`src/rtl/tmds_dc_balance.sv`:
```
// TMDS stage 2: DC-balancing of the transition-minimized word plus control-symbol insertion.
// One symbol in, one registered symbol out per cycle; running disparity exported for debug.
module tmds_dc_balance #(
    parameter int CNT_W = 5
) (
    input  logic                    i_clk,
    input  logic                    i_rst,
    input  logic [8:0]              i_qm,
    input  logic                    i_ve,
    input  logic [1:0]              i_ctrl,
    output logic [9:0]              o_tmds,
    output logic signed [CNT_W-1:0] o_disp
);

    localparam logic [9:0] CTRL_00 = 10'b1101010100;
    localparam logic [9:0] CTRL_01 = 10'b0010101011;
    localparam logic [9:0] CTRL_10 = 10'b0101010100;
    localparam logic [9:0] CTRL_11 = 10'b1010101011;

    localparam logic signed [CNT_W-1:0] ZERO  = '0;
    localparam logic signed [CNT_W-1:0] TWO   = CNT_W'(2);
    localparam logic signed [CNT_W-1:0] EIGHT = CNT_W'(8);

    logic [9:0]              r_tmds;
    logic signed [CNT_W-1:0] r_cnt;

    logic [3:0]              w_n1;
    logic signed [CNT_W-1:0] w_n1s;
    logic signed [CNT_W-1:0] w_n0s;
    logic                    w_qm8;
    logic [9:0]              w_tmds_nxt;
    logic signed [CNT_W-1:0] w_cnt_nxt;

    always_comb begin
        w_n1 = '0;
        for (int i = 0; i < 8; i++) begin
            w_n1 = w_n1 + {3'b000, i_qm[i]};
        end
    end

    assign w_n1s = $signed({{(CNT_W-4){1'b0}}, w_n1});
    assign w_n0s = EIGHT - w_n1s;
    assign w_qm8 = i_qm[8];

    // Priority: control period, then A (balanced or zero disparity), then B, then C.
    always_comb begin
        w_tmds_nxt = CTRL_00;
        w_cnt_nxt  = ZERO;
        if (!i_ve) begin
            unique case (i_ctrl)
                2'b00: w_tmds_nxt = CTRL_00;
                2'b01: w_tmds_nxt = CTRL_01;
                2'b10: w_tmds_nxt = CTRL_10;
                2'b11: w_tmds_nxt = CTRL_11;
            endcase
        end else if (r_cnt == ZERO || w_n1s == w_n0s) begin
            w_tmds_nxt = {~w_qm8, w_qm8, w_qm8 ? i_qm[7:0] : ~i_qm[7:0]};
            w_cnt_nxt  = w_qm8 ? r_cnt + (w_n1s - w_n0s) : r_cnt + (w_n0s - w_n1s);
        end else if ((r_cnt > ZERO && w_n1s > w_n0s) || (r_cnt < ZERO && w_n0s > w_n1s)) begin
            w_tmds_nxt = {1'b1, w_qm8, ~i_qm[7:0]};
            w_cnt_nxt  = r_cnt + (w_qm8 ? TWO : ZERO) + (w_n0s - w_n1s);
        end else begin
            w_tmds_nxt = {1'b0, w_qm8, i_qm[7:0]};
            w_cnt_nxt  = r_cnt - (w_qm8 ? ZERO : TWO) + (w_n1s - w_n0s);
        end
    end

    always_ff @(posedge i_clk) begin
        if (i_rst) begin
            r_tmds <= CTRL_00;
            r_cnt  <= ZERO;
        end else begin
            r_tmds <= w_tmds_nxt;
            r_cnt  <= w_cnt_nxt;
        end
    end

    assign o_tmds = r_tmds;
    assign o_disp = r_cnt;

endmodule

```
`config.mk`:
```
export PLATFORM = ihp-sg13g2
export DESIGN_NAME = tmds_dc_balance
export DESIGN_NICKNAME = d
export VERILOG_FILES = /design/src/rtl/tmds_dc_balance.sv
export SDC_FILE = /design/constraint.sdc
export NUM_CORES = 1
export LEC_CHECK = 0
export BUFFER_PORTS_ARGS = -buffer_cell sg13g2_buf_4
export CORE_MARGIN = 20
export CORE_UTILIZATION = 48
export DETAILED_ROUTE_END_ITERATION = 7
export PLACE_DENSITY = 0.7
export SLEW_MARGIN = 10
export SYNTH_ARGS = -nofsm -noshare
export SYNTH_HDL_FRONTEND = slang
export SYNTH_SLANG_ARGS = --single-unit
export TNS_END_PERCENT = 30
```
`constraint.sdc`:
```
create_clock -name i_clk -period 6.2 [get_ports i_clk]
set_input_delay 1.24 -clock i_clk [delete_from_list [all_inputs] [get_ports i_clk]]
set_output_delay 1.24 -clock i_clk [all_outputs]
set_load 0.1 [all_outputs]
```
==> metrics.cfg, run 1 <==
[worst_setup_path]
cp_data_arrival_time_ns = 3.42
rr_worst_depth = 10
crit_path_end_kind = flop
rr_startpoint = o_disp[1]$_SDFF_PP0_
start_kind = input port
cp_max_fo = 8
critPathLaunch = i_qm[1]
r2r_end = o_disp[4]$_SDFF_PP0_
crit_type = in -> reg
r2r_slack_ns = 4.68
required_ns = 6.26

[sta]
max_slew_margin = 0.823
tightest_slew_ns = 0.445
finalMaxSlewViolations = 0
fanout_violations = 0
hold_viol = 0
fin_crit_ns = 3.36
setup_viol = 0
rsz0062_at_grt = no
tns_ns = 0
fin_crit_sh = 0.542
fmax_mhz = 298
worst_clock_skew_ns = 0.000719

[grt]
grtUsageTotal = 0.0559
use_metal3 = 0.0806
grt_pass1_vias = 1450
grt_overflow_total = 0
grt-busiest-layer = Metal2
metal4_usage = 0
grt_antenna_before_repair = 0
grt_use_metal2 = 0.152
grt_max_degree = 9
grt_pass1_wl_mm = 8.46

[synth]
synth-compound-area-share = 0.218
dominantRegCellSynth = dfrbpq_1
synth_comb_area_leader = simple AND/OR/NAND/NOR gates
synth_xor_area_frac = 0.129
synth_area_sq_um = 2690
synthMuxAreaShare = 0.0512
synthSimpleGateAreaFrac = 0.268
syn_inst = 199
yosysWarningCount = 1
yosys.cell_types.count = 37
avgSynthCellArea_sq_um = 13.5
ys_seq_elements = 14
yosysSeqAreaShare = 0.255

[routing]
wl_per_cell_um = 21.5
drc = 0
vias = 1497
ant_nets = 0
wl_metal2_mm = 2.74
drt_iter0_drc = 91
vias_per_cell = 6.29
drt_pre_antenna_iters = 4
route.metal4.wl_um = 166
drt_wl_total_mm = 5.13
wl_metal3_mm = 2.22

[placed_design]
numPortBuffers = 27
dp_hpwl_mm = 4.28
gp_congestion = 0.483

[pwr]
p_per_area_nw_per_um2 = 155
leakage_nw = 156
peakVddDrop_v = 0.000925

[cells_and_area]
drive_above_1_share = 0.181
antenna_cells = 0
nets = 254
syn_to_final_growth_pct = 16.0
final_core_util = 0.584

[flow_run]
maxCapViolCount = 0

[floorplanning]
row_count = 19
initial_core_util = 0.504
io_pins = 29
die_area_sq_um = 13200
n_tap_cell = 0
fp.dieH_um = 115
core_area_sq_um = 5340
die_w_um = 115

[cts]
ctsRootBufferMaster = buf_4
cts_buffers = 3
clkLatencyLatePin_ns = 0.17
path_clk_slew_ns = 0.05
postCtsSetupBuffers = 0
cts_resized = 0
htree_levels = 1
cts_num_sinks = 14
tritoncts = built
cts_buffer_depth = 2
cts_hold_buf = 0

[min_path]
hold_class = reg -> reg
hold_depth = 4
hp-start = o_disp[1]$_SDFF_PP0_
holdPathEnd = o_disp[1]$_SDFF_PP0_

[status]
outcome = completed

## per-layer routing
layer,up-vias,share of wire
Metal5,-,0
Metal4,0,0.032
Metal3,53,0.43
Metal2,670,0.54
Metal1,774,-
## critical path, cell delays in order
cell and delay, ns:
buf_4 0.08, xnor2_1 0.10, xnor2_1 0.22, mux2_2 0.27, a22oi_1 0.29, a21oi_2 0.17, nor3_2 0.22, a21o_2 0.23
nor2_2 0.06, a21oi_2 0.07, buf_1 0.20, xor2_1 0.16, a21o_1 0.12
## synth_stat cells, drive strengths merged (6+ instances only)
cell,number,share of area
xnor2,20,0.11
nand2,13,0.035
a21o,13,0.062
o21ai,15,0.051
nor2,23,0.063
a21oi,18,0.067
inv,8,0.016
mux2,7,0.051
dfrbpq,14,0.25
buf,11,0.056
nor4,6,0.024
## cell type report
class | count | area [sq um]
timing repair buffer | 34 | 443
sequential | 14 | 686
clock buffer | 3 | 43.5
inverter | 8 | 43.5
multi-input combinational | 164 | 1800
tie | 15 | 109
fill | 301 | 2220
## power breakdown
| group | internal (mW) | total (mW) | switching (mW) |
|---|---|---|---|
| clock network | 0.0178 | 0.0347 | 0.0167 |
| logic | 0.104 | 0.293 | 0.189 |
| registers | 0.147 | 0.156 | 0.00978 |
| total | 0.269 | 0.484 | 0.215 |
## worst max path at each step
stage | end | slack [ns] | cells after the start
2_1_floorplan | o_disp[2]$_SDFF_PP0_ | 3.22 | 13
3_3_place_gp | o_tmds[4]$_SDFF_PP1_ | 2.76 | 13
3_5_place_dp | o_tmds[6]$_SDFF_PP1_ | 2.70 | 13
4_1_cts | o_tmds[6]$_SDFF_PP1_ | 2.87 | 13
5_1_grt | o_tmds[4]$_SDFF_PP1_ | 2.69 | 13
6_report | o_tmds[6]$_SDFF_PP1_ | 2.84 | 13
## through the flow
stage	cells	area, sq um	setup WS (ns)	hold WS (ns)	total power [mW]
after detailed placement	235	3080	2.70	0.499	0.450
after global placement	235	3080	2.76	0.487	0.443
after global routing	238	3120	2.69	0.548	0.512
after CTS	238	3120	2.87	0.512	0.485
after floorplan	212	2790	3.22	0.714	0.391
final	238	3120	2.84	0.517	0.484
## logic make-up (layout without fill, tap and decap cells)
logic type,after synthesis,in the layout
and+or+nand+nor,79,79
AOI/OAI and AO/OA,54,54
xor gates and xnor gates,24,24
buffers and inverters,19,45
DFF,14,14
muxes,7,7
other,2,15
## cells in the final DEF (no fill, tap or decap), drive strengths merged, types with 4 or more instances in the layout
| cell type | Yosys | routed |
|---|---|---|
| and2 | 4 | 4 |
| xnor2 | 20 | 20 |
| nor3 | 5 | 5 |
| nor2 | 23 | 23 |
| o21ai | 15 | 15 |
| and3 | 4 | 4 |
| nor4 | 6 | 6 |
| inv | 8 | 8 |
| nand2 | 13 | 13 |
| tiehi | 1 | 14 |
| a21oi | 18 | 18 |
| nand3 | 5 | 5 |
| nand2b | 4 | 4 |
| or2 | 5 | 5 |
| buf | 11 | 37 |
| xor2 | 4 | 4 |
| a21o | 13 | 13 |
| dfrbpq | 14 | 14 |
| a221oi | 5 | 5 |
| mux2 | 7 | 7 |
## flip-flops by register name (all words and copies together) (netlist names)
signal / flops
o_tmds: 10
o_disp: 4
Power figures use the tool's default switching activity.
==> inputs of run 2 (changes only) <==
clock period = 3.5 ns   (was 6.2 ns; I/O delays follow)
==> run 2 against run 1 <==
  * Sequential power increased by 78%
  * Wire length is essentially flat
  * Worst setup slack worse by 2.2 ns
  * Clock skew unchanged
  * Design area unchanged
  * Highest routed layer unchanged
==> metrics.cfg, run 2 (synthesis results as in run 1) <==
[cts]
htree_levels = 1  ; unchanged
cts_hold_buf = 0  ; unchanged
cts_buffers = 3  ; unchanged
tritoncts = built
cts_resized = 0  ; unchanged
cts_buffer_depth = 2  ; unchanged
path_clk_slew_ns = 0.05  ; about the same
clkLatencyLatePin_ns = 0.17  ; about the same
postCtsSetupBuffers = 0  ; unchanged
ctsRootBufferMaster = buf_4
cts_num_sinks = 14  ; unchanged

[cells_and_area]
multi_input_comb_area_sq_um = 1800  ; unchanged
antenna_cells = 0  ; unchanged
final_common_cell = buf_4
stdcell_area_sq_um = 3120  ; unchanged
final_core_util = 0.584  ; unchanged
fillerInstances = 301  ; unchanged
final_cells = 238  ; unchanged
final_cell_mix = 30 x buf_4, 22 x nor2_1, 20 x xnor2_1
largest_register_ffs = 10  ; unchanged
nets = 254  ; unchanged
seq_area_sq_um = 686  ; unchanged
drive_above_1_share = 0.181  ; unchanged
syn_to_final_growth_pct = 16.0  ; unchanged

[routing]
wl_per_cell_um = 21.5  ; about the same
drc = 0  ; unchanged
drt_iter0_drc = 91  ; unchanged
vias_per_cell = 6.29  ; unchanged
vias = 1497  ; unchanged
drt_pre_antenna_iters = 4  ; unchanged
ant_nets = 0  ; unchanged
drt_wl_total_mm = 5.13  ; about the same

[worst_setup_path]
crit_family = compound AO/OA/AOI/OAI gates
cp_slowest_cell = a22oi_1
r2r_end = o_disp[4]$_SDFF_PP0_
start_kind = input port
crit_buf_inv = 2  ; unchanged
rr_startpoint = o_disp[1]$_SDFF_PP0_
r2r_slack_ns = 1.98  ; -2.70 ns
crit_path_end_kind = flop
path_cells = buf_4 -> xnor2_1 -> xnor2_1 -> mux2_2 -> a22oi_1 -> a21oi_2 -> nor3_2 -> a21o_2 -> nor2_2 -> a21oi_2 -> buf_1 -> xor2_1 -> a21o_1
rr_worst_depth = 10  ; unchanged
slowest_delay_ns = 0.29  ; about the same
cp_data_arrival_time_ns = 2.88  ; -0.54 ns
cp_max_fo = 8  ; unchanged
required_ns = 3.56  ; -2.70 ns
crit_type = in -> reg

[sta]
fin_crit_sh = 0.805
tns_ns = 0  ; unchanged
fmax_mhz = 355
tightest_slew_ns = 0.445  ; unchanged
holdWs_ns = 0.517  ; unchanged
fanout_violations = 0  ; unchanged
finalMaxSlewViolations = 0  ; unchanged
rsz0062_at_grt = no
worst_clock_skew_ns = 0.000719  ; unchanged
max_slew_margin = 0.823  ; unchanged
setup_viol = 0  ; unchanged
fin_crit_ns = 2.82
hold_viol = 0  ; unchanged
fin_ws_ns = 0.681  ; -2.16 ns

[floorplanning]
die_area_sq_um = 13200  ; unchanged
io_pins = 29  ; unchanged
initial_core_util = 0.504  ; unchanged
n_tap_cell = 0  ; unchanged
die_w_um = 115  ; unchanged
row_count = 19  ; unchanged
core_area_sq_um = 5340  ; unchanged
fp.dieH_um = 115  ; unchanged

[grt]
grt_pass1_wl_mm = 8.46  ; unchanged
grt_max_degree = 9  ; unchanged
grtUsageTotal = 0.0559  ; unchanged
grt_antenna_before_repair = 0  ; unchanged
grt_overflow_total = 0  ; unchanged
grt_pass1_vias = 1450  ; unchanged

[status]
outcome = completed

[pwr]
power_mw = 0.857  ; +77%
peakVddDrop_v = 0.00164  ; +77%
p_per_area_nw_per_um2 = 275  ; +77%
leakage_nw = 156  ; unchanged

[flow_run]
maxCapViolCount = 0  ; unchanged

[min_path]
holdPathEnd = o_disp[1]$_SDFF_PP0_
hold_class = reg -> reg
hp-start = o_disp[1]$_SDFF_PP0_
hold_depth = 4  ; unchanged

[placed_design]
dp_hpwl_mm = 4.28  ; about the same
numPortBuffers = 27  ; unchanged
gp_congestion = 0.483  ; unchanged
place_ws_ns = 0.540  ; -2.16 ns
place_area_sq_um = 3080  ; unchanged
dp_cells = 235  ; unchanged

run 2: cell counts in the layout (fill, tap and decap cells not counted):
No cell type changed its count.
run 2: cell type report:
class / count / area share
clock buffer: 3 / 0.0140
sequential: 14 / 0.220
timing repair buffer: 34 / 0.142
multi-input combinational: 164 / 0.576
inverter: 8 / 0.0140
tie: 15 / 0.0349
run 2: how the worst max path moves through the flow:
stage,start,endpoint,slack (ns),cells after the start
global placement,i_qm[1],o_tmds[4]$_SDFF_PP1_,0.60,13
global route,i_qm[1],o_tmds[4]$_SDFF_PP1_,0.53,13
finish,i_qm[1],o_tmds[6]$_SDFF_PP1_,0.68,13
detailed placement,i_qm[1],o_tmds[6]$_SDFF_PP1_,0.54,13
floorplan,i_qm[1],o_disp[2]$_SDFF_PP0_,1.06,13
CTS,i_qm[1],o_tmds[6]$_SDFF_PP1_,0.71,13
run 2: worst register-to-register path: stages (launching register included):
cell	delay (ns)
dfrbpq_1	0.23
inv_1	0.10
nand2_1	0.15
nor2_1	0.08
o21ai_1	0.10
nand4_1	0.13
nor4_1	0.19
a221oi_1	0.10
o21ai_1	0.13
a21o_1	0.13
a21oi_1	0.06
run 2: where the power goes:
group	internal, mW	switching (mW)	total, mW
Sequential	0.260	0.0173	0.277
Clock	0.0316	0.0296	0.0613
Combinational	0.185	0.334	0.519
Total	0.476	0.381	0.857
run 2: metal layers:
metal | track usage | wire length [um] | vias up
Metal5 | 0 | 0 | -
Metal4 | 0 | 166 | 0
Metal3 | 0.0806 | 2220 | 53
Metal2 | 0.152 | 2740 | 670
Metal1 | - | - | 774
==> inputs of run 3 (changes only) <==
clock period = 2.6 ns   (was 3.5 ns; I/O delays follow)
==> run 3 against run 2 <==
  * First-iteration DRC count fell by 47%
  * Count of clock-buffer cells in the layout did not move
  * Sequential share of layout area fell by 0.43 points
  * Wire length rose by 3.9%
  * Combinational power rose by 41%
  * Final cell count rose by 2.5%
  * Clock skew rose by 0.0010 ns
  * Global-route usage rose by 0.27 points
  * Critical path depth did not move
  * Sequential cell count did not move
  * Design area rose by 2.0%
  * Total power rose by 39%
  * Largest cell class unchanged
  * Largest power group unchanged
==> metrics.cfg, run 3 (synthesis results as in run 1) <==
[grt]
grt_overflow_total = 0  ; unchanged
grt_antenna_before_repair = 0  ; unchanged
grtUsageTotal = 0.0587  ; +0.00274
grt_max_degree = 9  ; unchanged
grt_pass1_wl_mm = 8.78  ; +3.7%
grt_pass1_vias = 1474  ; +1.7%

[worst_setup_path]
crit_buf_inv = 2  ; unchanged
start_kind = input port
rr_worst_depth = 10  ; unchanged
rr_startpoint = o_disp[1]$_SDFF_PP0_
critPathLaunch = i_qm[1]
cp_slowest_cell = mux2_2
r2r_end = o_disp[4]$_SDFF_PP0_
worstSetupEndpoint = o_disp[4]$_SDFF_PP0_
crit_family = compound AO/OA/AOI/OAI gates
crit_path_end_kind = flop
cp_num_cells = 13  ; unchanged
crit_top_cell = xnor2_1
cp_max_fo = 7  ; -1
required_ns = 2.66  ; -0.90 ns
path_cells = buf_4 -> xnor2_1 -> xnor2_1 -> mux2_2 -> a22oi_1 -> a21oi_2 -> nor3_2 -> a21o_2 -> buf_1 -> nor4_1 -> o21ai_1 -> and3_1 -> a21oi_1
crit_type = in -> reg
cp_data_arrival_time_ns = 2.38  ; -0.50 ns
r2r_slack_ns = 1.11  ; -0.87 ns
slowest_delay_ns = 0.27  ; -0.02 ns

[placed_design]
place_area_sq_um = 3140  ; +2.0%
numPortBuffers = 27  ; unchanged
gp_congestion = 0.473  ; -2.1%
dp_hpwl_mm = 4.45  ; +3.8%
place_ws_ns = 0.106  ; -0.434 ns

[sta]
hold_viol = 0  ; unchanged
tns_ns = 0  ; unchanged
tightest_slew_ns = 0.337  ; -0.108 ns
fmax_mhz = 431
fin_crit_ns = 2.32
rsz0062_at_grt = no
fin_ws_ns = 0.280  ; -0.402 ns
worst_clock_skew_ns = 0.00177  ; +0.00105 ns
max_slew_margin = 0.866  ; +0.0431
finalMaxSlewViolations = 0  ; unchanged
fanout_violations = 0  ; unchanged
fin_crit_sh = 0.892
setup_viol = 0  ; unchanged

[routing]
ant_nets = 0  ; unchanged
drt_pre_antenna_iters = 4  ; unchanged
vias_per_cell = 6.02  ; -4.3%
route.metal4.wl_um = 131  ; -21%
drc = 0  ; unchanged
vias = 1468  ; -1.9%
drt_iter0_drc = 48  ; -47%
wl_per_cell_um = 21.8  ; +1.3%
top_layer_used = Metal4
wl_metal3_mm = 2.37  ; +6.8%
wl_metal2_mm = 2.83  ; +3.1%
drt_wl_total_mm = 5.33  ; +3.9%

[pwr]
power_mw = 1.19  ; +39%
peakVddDrop_v = 0.00221  ; +35%
p_per_area_nw_per_um2 = 375  ; +36%
leakage_nw = 151  ; -3.5%

[floorplanning]
io_pins = 29  ; unchanged
fp.dieH_um = 115  ; unchanged
row_count = 19  ; unchanged
die_w_um = 115  ; unchanged
core_area_sq_um = 5340  ; unchanged
n_tap_cell = 0  ; unchanged
initial_core_util = 0.504  ; unchanged
die_area_sq_um = 13200  ; unchanged

[cells_and_area]
stdcell_area_sq_um = 3180  ; +2.0%
final_common_cell = buf_4
syn_to_final_growth_pct = 18.3
antenna_cells = 0  ; unchanged
fillerInstances = 305  ; +1.3%
drive_above_1_share = 0.184  ; +0.00375
nets = 260  ; +2.4%
final_cell_mix = 30 x buf_4, 22 x nor2_1, 20 x xnor2_1
largest_register_ffs = 10  ; unchanged

[cts]
cts_hold_buf = 0  ; unchanged
cts_num_sinks = 14  ; unchanged
postCtsSetupBuffers = 0  ; unchanged
tritoncts = built
cts_buffer_depth = 2  ; unchanged
cts_buffers = 3  ; unchanged
htree_levels = 1  ; unchanged
clkLatencyLatePin_ns = 0.17  ; about the same
ctsRootBufferMaster = buf_4
cts_resized = 0  ; unchanged
path_clk_slew_ns = 0.05  ; about the same

[status]
outcome = completed

[flow_run]
maxCapViolCount = 0  ; unchanged

[min_path]
hold_class = reg -> reg

-- run 3: changes by cell type in the layout (fill, tap and decap cells not counted) --
cell	before	now
buf_1	7	11
buf_2	0	1
buf_8	0	1
-- run 3: layout make-up --
class | count | area [sq um] | area share
clock buffers | 3 | 43.5 | 0.0137
multi-input cells | 164 | 1800 | 0.564
tie cells | 15 | 109 | 0.0342
flip-flops and latches | 14 | 686 | 0.216
repair buffers | 40 | 504 | 0.158
inverters | 8 | 43.5 | 0.0137
-- run 3: through the flow --
stage | cells | utilization | hold slack, ns
CTS | 244 | 0.596 | 0.524
floorplan | 212 | - | 0.636
global placement | 241 | 0.587 | 0.499
detailed placement | 241 | 0.587 | 0.507
finish | 244 | 0.596 | 0.527
global route | 244 | 0.596 | 0.536
-- run 3: where the power goes --
part	switching, mW	internal, mW
Combinational	0.458	0.276
Sequential	0.0245	0.350
Clock	0.0427	0.0426
Total	0.525	0.668
-- run 3: worst min-delay path by stage --
| stage | cells past startpoint | end | start | slack (ns) |
|---|---|---|---|---|
| 6_report | 3 | o_disp[4]$_SDFF_PP0_ | o_disp[4]$_SDFF_PP0_ | 0.53 |
| 5_1_grt | 3 | o_tmds[9]$_SDFF_PP1_ | i_rst | 0.54 |
| 4_1_cts | 3 | o_disp[4]$_SDFF_PP0_ | o_disp[4]$_SDFF_PP0_ | 0.52 |
| 3_5_place_dp | 3 | o_disp[4]$_SDFF_PP0_ | o_disp[4]$_SDFF_PP0_ | 0.51 |
| 3_3_place_gp | 3 | o_disp[4]$_SDFF_PP0_ | o_disp[4]$_SDFF_PP0_ | 0.50 |
| 2_1_floorplan | 2 | o_tmds[9]$_SDFF_PP1_ | i_rst | 0.64 |
-- run 3: worst reg2reg max path: stages (launching register included) --
cell and delay [ns]:
dfrbpq_1 0.23, inv_1 0.10, nand2_1 0.14, nor2_1 0.08
o21ai_1 0.10, nand4_1 0.13, nor4_1 0.20, a221oi_1 0.10
o21ai_1 0.13, a21o_1 0.13, a21oi_1 0.06
-- run 3: layer usage --
metal   track usage  vias to the layer above
Metal5            0                        -
Metal4      0.00149                        0
Metal3       0.0908                       33
Metal2        0.150                      649
Metal1            -                      786
